File: src/rtl/mini_alu_seq.sv
// ---------------------------------------------------------------------------
// mini_alu_seq
//
// Program sequencer for the mini ALU register file. A small instruction store
// of 8-bit {op,x,y,z} words is loaded over a write port while the sequencer is
// idle. A start pulse then issues the words in order to the ALU datapath over
// a valid/ready handshake, either free-running or one instruction per step
// pulse.
//
// Optional feature (macro MINI_ALU_SEQ_LOOP_EN):
//   defined     - after the last instruction is accepted, done pulses and the
//                 program restarts from pc 0 until abort.
//   not defined - after the last instruction is accepted, done pulses and the
//                 sequencer returns to IDLE.
//
// Parameters:
//   DEPTH        number of instruction words (power of 2, >= 2)
//   AW           address / pc width, derived from DEPTH
//
// Ports:
//   clk          system clock, all state on posedge
//   rst          asynchronous active-high reset
//   prog_we      instruction store write strobe (honoured only in IDLE)
//   prog_addr    instruction store write address
//   prog_data    instruction word to write
//   prog_len     instruction count, sampled on an accepted start
//   start        begin execution at pc 0 (pulse, honoured only in IDLE)
//   step_mode    1 = single-step, sampled on an accepted start
//   step         advance one instruction while waiting in step mode
//   abort        stop execution and return to IDLE
//   instr_out    instruction presented to the datapath
//   instr_valid  instr_out valid, held until instr_ready
//   instr_ready  datapath accepts instr_out this cycle
//   pc           index of the instruction being fetched / issued
//   busy         high in any state other than IDLE
//   done         one-cycle pulse after the last instruction is accepted
// ---------------------------------------------------------------------------
module mini_alu_seq #(
    parameter int  DEPTH = 16,
    localparam int AW    = $clog2(DEPTH)
) (
    input  logic          clk,
    input  logic          rst,
    input  logic          prog_we,
    input  logic [AW-1:0] prog_addr,
    input  logic [7:0]    prog_data,
    input  logic [AW:0]   prog_len,
    input  logic          start,
    input  logic          step_mode,
    input  logic          step,
    input  logic          abort,
    output logic [7:0]    instr_out,
    output logic          instr_valid,
    input  logic          instr_ready,
    output logic [AW-1:0] pc,
    output logic          busy,
    output logic          done
);

    typedef enum logic [1:0] {IDLE, FETCH, WAIT_STEP, ISSUE} state_t;

    localparam logic [AW:0] DEPTH_W = (AW+1)'(DEPTH);

    state_t        state, state_nxt;
    logic [AW:0]   len, len_nxt;
    logic          smode, smode_nxt;
    logic [AW-1:0] pc_nxt;
    logic [7:0]    out_nxt;
    logic          valid_nxt;
    logic          done_nxt;
    logic          hs;
    logic          last;

    logic [7:0]    mem [DEPTH];

    // The store has no reset; it is only writable while idle so a running
    // program can never be modified underneath the sequencer.
    always_ff @(posedge clk) begin
        if (prog_we && state == IDLE) begin
            mem[prog_addr] <= prog_data;
        end
    end

    assign hs   = instr_valid & instr_ready;
    assign last = ({1'b0, pc} == (len - 1'b1));

    always_ff @(posedge clk or posedge rst) begin
        if (rst) begin
            state       <= IDLE;
            len         <= '0;
            smode       <= 1'b0;
            pc          <= '0;
            instr_out   <= '0;
            instr_valid <= 1'b0;
            busy        <= 1'b0;
            done        <= 1'b0;
        end else begin
            state       <= state_nxt;
            len         <= len_nxt;
            smode       <= smode_nxt;
            pc          <= pc_nxt;
            instr_out   <= out_nxt;
            instr_valid <= valid_nxt;
            busy        <= (state_nxt != IDLE);
            done        <= done_nxt;
        end
    end

    // Every output is registered, so this block computes next values for all
    // of them. Abort outranks everything else, including a coincident
    // handshake: that instruction is simply treated as consumed.
    always_comb begin
        state_nxt = state;
        len_nxt   = len;
        smode_nxt = smode;
        pc_nxt    = pc;
        out_nxt   = instr_out;
        valid_nxt = instr_valid;
        done_nxt  = 1'b0;

        if (abort && state != IDLE) begin
            state_nxt = IDLE;
            pc_nxt    = '0;
            valid_nxt = 1'b0;
        end else begin
            case (state)
                IDLE: begin
                    if (start && !abort) begin
                        if (prog_len == '0) begin
                            // Empty program completes immediately.
                            done_nxt = 1'b1;
                        end else begin
                            len_nxt   = (prog_len > DEPTH_W) ? DEPTH_W : prog_len;
                            smode_nxt = step_mode;
                            pc_nxt    = '0;
                            state_nxt = FETCH;
                        end
                    end
                end
                FETCH: begin
                    out_nxt = mem[pc];
                    if (smode) begin
                        state_nxt = WAIT_STEP;
                    end else begin
                        state_nxt = ISSUE;
                        valid_nxt = 1'b1;
                    end
                end
                WAIT_STEP: begin
                    if (step) begin
                        state_nxt = ISSUE;
                        valid_nxt = 1'b1;
                    end
                end
                ISSUE: begin
                    if (hs) begin
                        valid_nxt = 1'b0;
                        if (last) begin
                            done_nxt  = 1'b1;
                            pc_nxt    = '0;
`ifdef MINI_ALU_SEQ_LOOP_EN
                            state_nxt = FETCH;
`else
                            state_nxt = IDLE;
`endif
                        end else begin
                            pc_nxt    = pc + 1'b1;
                            state_nxt = FETCH;
                        end
                    end
                end
                default: begin
                    state_nxt = IDLE;
                    valid_nxt = 1'b0;
                end
            endcase
        end
    end

endmodule

File: config.mk
export PLATFORM = ihp-sg13g2
export DESIGN_NAME = mini_alu_seq
export DESIGN_NICKNAME = d
export VERILOG_FILES = /design/src/rtl/mini_alu_seq.sv
export SDC_FILE = /design/constraint.sdc
export NUM_CORES = 1
export LEC_CHECK = 0
export BUFFER_PORTS_ARGS = -buffer_cell sg13g2_buf_2
export CORE_MARGIN = 20
export CORE_UTILIZATION = 40
export CTS_CLUSTER_SIZE = 6
export DETAILED_ROUTE_END_ITERATION = 16
export REMOVE_ABC_BUFFERS = 1
export SYNTH_ARGS = -nofsm -noshare
export SYNTH_HDL_FRONTEND = slang
export SYNTH_SLANG_ARGS = --single-unit
File: constraint.sdc
create_clock -name clk -period 1.55 [get_ports clk]
set_input_delay 0.155 -clock clk [delete_from_list [all_inputs] [get_ports clk]]
set_output_delay 0.155 -clock clk [all_outputs]
set_load 0.02 [all_outputs]
==> flow_summary.toml, run 1 <==
[outcome]
status = "complete, but fails checks"
violations = "fanout limit"

[logic_synthesis]
syn-cell-area_um2 = 13400
yosysWarnings = 1
yosys.area.top_type_share = 0.552
synth_mux_area_frac = 0.264
yosys.area_share.simple = 0.0767
yosysTopAreaCell = "dfrbpq_1"
synth_cells = 573
avgSynthCellArea_um2 = 23.4
synth_comb_area_leader = "multiplexers"
synth_seq_cells = 151
synthXorXnorAreaFrac = 0.00217
yosysSeqAreaShare = 0.552
synth_compound_area_frac = 0.0517
synth_cell_types = 34
synth_area_leaders = "dfrbpq_1 55%, mux2_1 21%, mux4_1 5.7%, buf_4 2.1%, o21ai_1 2.0%"

[placed_design]
gp_routability_congestion = 0.469
hpwl_mm = 17.6
dpl.cell_count = 754
io_buffer_count = 39

[critical_path]
critPathKind = "reg2reg"
arrival_ns = 1.64
path_max_fanout = 8
reg2reg_depth = 5
critical_path_required_ns = 1.80
cp-end-kind = "flop"
start_kind = "flop"

[cells_and_area]
fin_cells = 822
nNetsFinal = 840
diodes = 0
drive_above_1_share = 0.144
area_delta_synth_final_pct = 21.7

[sta]
hold_viol = 0
slew_headroom = 0.858
fmax_mhz = 721
finClkSkew_ns = 0.00553
whs_ns = 0.0493
drv_fanout = 1
worstMarginPinSlew_ns = 0.356
period_needed_ns = 1.39
slew_viol_final = 0
rsz0062_at_grt = "false"
post-route-period-util = 0.895
setup_viol = 0

[floorplanning]
dieArea_um2 = 49700
io_pins = 40
dieHeight_um = 223
core_um2 = 32400
start_util = 0.413
std_cell_rows = 47
fp.dieW_um = 223
num_tap_cells = 0

[clock_network]
htree_num_levels = 5
clk_latency_ns = 0.37
cts_setup_buffers = 0
postCtsResizedCells = 0
cts_tree = "done"
clockBufferDepth = 3
cts_sinks = 151
numCtsBuffers = 49
clock-root-buffer = "buf_8"
cts_hold_buf = 10
clk_transition_reported_paths_ns = 0.03

[global_routing]
grtUsageTotal = 0.0681
grt_overflow = 0
use_metal4 = 0.000446
antenna_found_initial = 0
grtUsagemetal3 = 0.109
grt_start_max_net_pins = 17
grt.busiest_layer = "Metal2"
grt_pass1_wl_mm = 37.9
use_metal2 = 0.169
grt_pass1_vias = 5252

[power_and_ir_drop]
powerDensity_nw_per_um2 = 941
p_comb_frac = 0.179
finalPower_mw = 15.3
ir_worst_vdd_mv = 7.81
p_clk_frac = 0.289
swShare = 0.199
p_seq_frac = 0.532
p_switching_mw = 3.05
p_leak_nw = 1130
p_int_mw = 12.3

[drt]
avgViaCountPerCell = 6.01
drc = 0
wl_per_cell_um = 30.0
antenna_left = 0
drtIter0Drc = 218
num_vias = 4938
dr.pass1.iters = 4
wl_mm = 24.7

[worst_hold_path]
min_path_cells = 2
hold_path_class = "in2reg"

[flow_run]
drv_cap = 0
[worst max-delay path, stage by stage, from the launching register on]
cell and delay (ns):
dfrbpq_1 0.23, nor2_2 0.18, nand4_1 0.30, nor3_2 0.15, buf_2 0.21, mux2_1 0.20
[flip-flops by register name (all words and copies together) (netlist names)]
signal and flops:
instr_out 8, state 2, instr_valid 1, pc 4, busy 1, smode 1
mem 128, done 1, len 5
[area by class of cell]
class | count | area, um2
Tie cell | 128 | 929
Sequential cell | 151 | 7400
Clock buffer | 49 | 1500
Multi-Input combinational cell | 356 | 5290
Timing Repair Buffer | 120 | 1080
Fill cell | 1716 | 16100
Clock inverter | 9 | 49.0
Inverter | 9 | 50.8
[power by group through the flow]
| stage | Combinational (mW) | Sequential, mW | Clock [mW] |
|---|---|---|---|
| after floorplan | 2.02 | 8.12 | 0 |
| after global routing | 2.98 | 8.30 | 4.66 |
| after global placement | 2.63 | 8.15 | 0 |
| final | 2.74 | 8.16 | 4.43 |
| after CTS | 2.74 | 8.17 | 4.47 |
| after detailed placement | 2.69 | 8.20 | 0 |
[stage by stage]
stage / worst slack (ns) / utilization / TNS, ns / area (um2)
final: 0.163 / 0.503 / 0 / 16300
after floorplan: -0.578 / - / -7.43 / 13700
after CTS: 0.181 / 0.503 / 0 / 16300
after detailed placement: 0.198 / 0.450 / 0 / 14600
after global routing: 0.0923 / 0.503 / 0 / 16300
after global placement: 0.250 / 0.450 / 0 / 14600
[worst paths after layout]
path                              start      endpoint  slack, ns
hold / removal             prog_data[6]     mem[8][6]       0.05
setup reg to reg               state[1]     mem[4][2]       0.16
setup / recovery               state[1]     mem[4][2]       0.16
hold reg to reg                  len[0]        len[0]       0.31
max in group asynchronous           rst  instr_out[5]       1.23
min in group asynchronous           rst  instr_out[3]       0.25
[logic make-up (layout without fill, tap and decap cells)]
kind of cell / count (synthesis) / count (layout)
compound gates: 70 / 70
xor+xnor: 2 / 2
buf+inv: 65 / 187
flops: 151 / 151
mux: 173 / 173
other cells: 1 / 128
simple gates: 111 / 111
[metal layers]
metal   wire (um)  vias to the layer above
Metal3      10900                      101
Metal1          -                     2562
Metal4        486                        2
Metal5          9                        -
Metal2      13300                     2273
[synthesized netlist by cell type, drive strengths merged]
| cell | count |
|---|---|
| nand2 | 27 |
| a21oi | 21 |
| nand2b | 21 |
| o21ai | 29 |
| nand3 | 9 |
| xnor2 | 1 |
| nor3 | 6 |
| a21o | 3 |
| inv | 9 |
| nor4 | 1 |
| xor2 | 1 |
| nor2 | 16 |
| tiehi | 1 |
| buf | 56 |
| or2 | 2 |
| and3 | 2 |
| and2 | 8 |
| mux4 | 20 |
| nand4 | 6 |
| or4 | 1 |
| mux2 | 153 |
| nand3b | 5 |
| nor2b | 4 |
| a22oi | 14 |
| a221oi | 3 |
| or3 | 3 |
| dfrbpq | 151 |
[layout by cell type, fill, tap and decap left out, types with 13 or more instances in the layout]
cell,instances
inv_1,17
buf_16,16
tiehi,128
o21ai_1,29
a22oi_1,14
buf_8,33
nand2_1,27
mux4_1,20
nand2b_1,21
buf_2,59
dfrbpq_1,151
buf_1,50
mux2_1,153
a21oi_1,20
nor2_1,13
(Power assumes the default switching activity.)
==> run 2, diff against run 1 <==
Settings changed: REMOVE_ABC_BUFFERS 1 to not set.
==> flow_summary.toml, run 2 (synthesized netlist as in run 1, its figures left out) <==
[outcome]
status = "complete, but fails checks"
violations = "fanout limit"

[cells_and_area]
fin_cells = 815
ff_latch_area_um2 = 7400
final_common_cell = "mux2_1"
drive_above_1_share = 0.151
fillerInstances = 1719
nNetsFinal = 833
area_delta_synth_final_pct = 21.6
reg_top3 = "mem: 128 flops, instr_out: 8 flops, len: 5 flops"
diodes = 0
layout_common_cells = "153 x mux2_1, 151 x dfrbpq_1, 128 x tiehi"
largest_reg_flops = 128
top_register = "mem"
multi_input_area_um2 = 5290

[drt]
drc = 0
avgViaCountPerCell = 5.98
num_vias = 4873
wl_mm = 24.9
wl_per_cell_um = 30.5
antenna_left = 0
drtIter0Drc = 181
dr.pass1.iters = 4

[clock_network]
cts_sinks = 151
clk_latency_ns = 0.37
numCtsBuffers = 49
clock-root-buffer = "buf_8"
clockBufferDepth = 3
clk_transition_reported_paths_ns = 0.03
cts_tree = "done"
htree_num_levels = 5
cts_setup_buffers = 0

[critical_path]
critical_path_required_ns = 1.80
reg2reg_depth = 6
cp-end-kind = "flop"
rr_startpoint = "pc[1]"
reg2reg_slack_ns = 0.23
r2r_end = "instr_out[3]"
start_kind = "primary input"
arrival_ns = 1.61
critPathKind = "in2reg"
path_max_fanout = 6

[sta]
worstMarginPinSlew_ns = 0.435
finClkSkew_ns = 0.0108
fin_tns_setup_ns = 0
setup_ws_ns = 0.190
slew_headroom = 0.826
setup_viol = 0
fmax_mhz = 735
post-route-period-util = 0.877
hold_viol = 0
drv_fanout = 1
slew_viol_final = 0
rsz0062_at_grt = "false"
period_needed_ns = 1.36

[worst_hold_path]
holdPathEnd = "mem[12][0]"
min_from = "prog_data[0]"
hold_path_class = "in2reg"
min_path_cells = 2

[power_and_ir_drop]
ir_worst_vdd_mv = 9.09
powerDensity_nw_per_um2 = 942
p_leak_nw = 1130
finalPower_mw = 15.3

[placed_design]
io_buffer_count = 39
gp_routability_congestion = 0.493
dpl.cell_count = 747
hpwl_mm = 18.2
place_ws_ns = 0.195

[flow_run]
drv_cap = 0

[floorplanning]
dieHeight_um = 223
fp.dieW_um = 223
core_um2 = 32400
std_cell_rows = 47
io_pins = 40
dieArea_um2 = 49700
start_util = 0.413
num_tap_cells = 0

[global_routing]
grt_overflow = 0
grt_pass1_vias = 5253
antenna_found_initial = 0
grt_start_max_net_pins = 17
grtUsageTotal = 0.0687
grt_pass1_wl_mm = 38.0
## run 2: where the power goes
group	switching [mW]	internal [mW]
registers	0.627	7.56
logic	1.06	1.65
clock network	1.36	3.07
## run 2: repair_timing
action,4_1_cts,5_1_grt
endpoints found under the hold margin,9,0
resized for setup,0,0
hold buffers,10,0
## run 2: layout make-up
class                           instances  share of cell area
Timing Repair Buffer                  113              0.0656
Sequential cell                       151               0.454
Clock inverter                          9             0.00301
Tie cell                              128              0.0570
Inverter                                9             0.00312
Multi-Input combinational cell        356               0.325
Clock buffer                           49              0.0924
## run 2: metrics by stage
step                area, um2  hold WS (ns)   util
global placement        14600         0.291  0.450
detailed placement      14600         0.301  0.450
finish                  16300        0.0296  0.503
floorplan               14300         0.264      -
CTS                     16300        0.0133  0.503
global route            16300       0.00235  0.503
## run 2: worst max path at each step
stage                   end         from  slack, ns
6_report              pc[2]  prog_len[3]       0.19
3_3_place_gp   instr_out[3]        pc[1]       0.23
3_5_place_dp          pc[2]  prog_len[3]       0.20
2_1_floorplan          busy        pc[1]       0.42
4_1_cts        instr_out[3]        pc[1]       0.19
5_1_grt               pc[2]  prog_len[3]       0.09
## run 2: critical path: stages
cell	delay [ns]
dlygate4sd3_1	0.36
buf_2	0.09
nor4_2	0.18
a21oi_1	0.15
a221oi_1	0.41
o21ai_1	0.14
a21o_1	0.13
## run 2: routing by layer
layer / global-route usage / up-vias / routed length [um]
Metal1: - / 2545 / -
Metal5: 0 / - / 0
Metal2: 0.160 / 2266 / 12700
Metal3: 0.118 / 62 / 11900
Metal4: 0 / 0 / 262
==> run 3, diff against run 2 <==
Settings changed: CORE_MARGIN 20 to not set.
==> flow_summary.toml, run 3 (synthesized netlist as in run 1, its figures left out) <==
[global_routing]
antenna_found_initial = 0
grtUsageTotal = 0.0673
grt_start_max_net_pins = 17
grt_overflow = 0
grt_pass1_wl_mm = 36.3
grt_pass1_vias = 5189

[drt]
metal4_length_um = 307
drtIter0Drc = 184
drc = 0
dr.pass1.iters = 4
wirelength_metal2_mm = 12.4
wl_mm = 23.7
wl_per_cell_um = 29.1
num_vias = 4863
avgViaCountPerCell = 5.96
antenna_left = 0
wl_metal3_mm = 11.0

[floorplanning]
start_util = 0.405
io_pins = 40
std_cell_rows = 48
dieHeight_um = 218
fp.dieW_um = 218
num_tap_cells = 0
core_um2 = 33100
dieArea_um2 = 47500

[critical_path]
critical_path_required_ns = 1.80
r2r_end = "instr_out[4]"
critical_path.cell_chain = "buf_1, buf_4, mux4_1, mux2_1, a22oi_1, nand2_1"
path_delay_family = "multiplexers"
start_kind = "flop"
crit_buf_inv = 2
crit_start = "pc[0]"
arrival_ns = 1.65
reg2reg_depth = 6
reg2reg_slack_ns = 0.15
path_max_fanout = 7
rr_startpoint = "pc[0]"
cp-end-kind = "flop"
max_stage_delay_ns = 0.27
critPathKind = "reg2reg"
worst_path_max_delay_cell = "dfrbpq_1"

[cells_and_area]
fin_util = 0.492
layout_common_cells = "153 x mux2_1, 151 x dfrbpq_1, 128 x tiehi"
final_common_cell = "mux2_1"
nNetsFinal = 834
diodes = 0
top_register = "mem"
drive_above_1_share = 0.140
largest_reg_flops = 128
area_delta_synth_final_pct = 21.7
fillerInstances = 1807
reg_top3 = "mem: 128 flops, instr_out: 8 flops, len: 5 flops"

[clock_network]
cts_tree = "done"
cts_hold_buf = 9
cts_sinks = 151
htree_num_levels = 5
clockBufferDepth = 3
numCtsBuffers = 49
clk_transition_reported_paths_ns = 0.03
clk_latency_ns = 0.37
cts_setup_buffers = 0
clock-root-buffer = "buf_8"
postCtsResizedCells = 0

[sta]
slew_viol_final = 0
fin_tns_setup_ns = 0
drv_fanout = 1
finClkSkew_ns = 0.00909
fmax_mhz = 715
period_needed_ns = 1.40
slew_headroom = 0.835
setup_ws_ns = 0.152
hold_viol = 0
setup_viol = 0
whs_ns = 0.0320
rsz0062_at_grt = "false"
worstMarginPinSlew_ns = 0.413
post-route-period-util = 0.902

[worst_hold_path]
min_from = "prog_data[0]"
holdPathEnd = "mem[2][0]"
min_path_cells = 2
hold_path_class = "in2reg"

[power_and_ir_drop]
ir_worst_vdd_mv = 11.9
finalPower_mw = 15.3
p_int_mw = 12.3
p_seq_frac = 0.535
p_comb_frac = 0.176
p_switching_mw = 3.00
p_clk_frac = 0.289
p_leak_nw = 1160
swShare = 0.196
powerDensity_nw_per_um2 = 937

[placed_design]
gp_routability_congestion = 0.487
io_buffer_count = 39
place_ws_ns = 0.109
hpwl_mm = 17.4

[outcome]
status = "complete, but fails checks"
violations = "fanout limit"

[flow_run]
drv_cap = 0
run 3: changes by cell type in the layout (fill, tap and decap cells not counted), sizes merged:
cell	change
dlygate4sd3	+2
buf	-1
run 3: routing by layer:
layer   global-route usage  up-vias  part of all wire
Metal1                   -     2540                 -
Metal2               0.162     2254              0.52
Metal3               0.112       69              0.46
Metal4                   0        0             0.013
Metal5                   0        -                 0
run 3: metrics by stage:
stage | area (um2) | cells
CTS | 16200 | 813
global route | 16300 | 816
detailed placement | 14500 | 746
floorplan | 14300 | 700
finish | 16300 | 816
global placement | 14500 | 746
run 3: area by class of cell:
cell class                 count  area, um2  share of cell area
timing repair buffer         114       1080              0.0661
clock inverter                 9       49.0             0.00301
sequential                   151       7400               0.454
tie                          128        929              0.0570
inverter                       9       50.8             0.00312
multi-input combinational    356       5290               0.324
clock buffer                  49       1500              0.0923
run 3: power groups by stage:
stage                     sequential, mW  combinational (mW)  clock [mW]
after floorplan                     8.02                2.21           0
final                               8.17                2.69        4.41
after detailed placement            8.23                2.65           0
after global routing                8.31                2.92        4.64
after CTS                           8.19                2.69        4.46
after global placement              8.18                2.58           0
run 3: worst max-delay path by stage:
stage	end	depth (start not counted)
global placement	instr_out[4]	6
floorplan	busy	7
finish	instr_out[4]	6
detailed placement	instr_out[4]	6
global route	instr_out[1]	6
CTS	instr_out[4]	6
run 3: worst reg2reg max path: stages, from the launching register on:
cell and delay, ns:
dfrbpq_1 0.27, buf_1 0.19, buf_4 0.20, mux4_1 0.26
mux2_1 0.14, a22oi_1 0.13, nand2_1 0.08
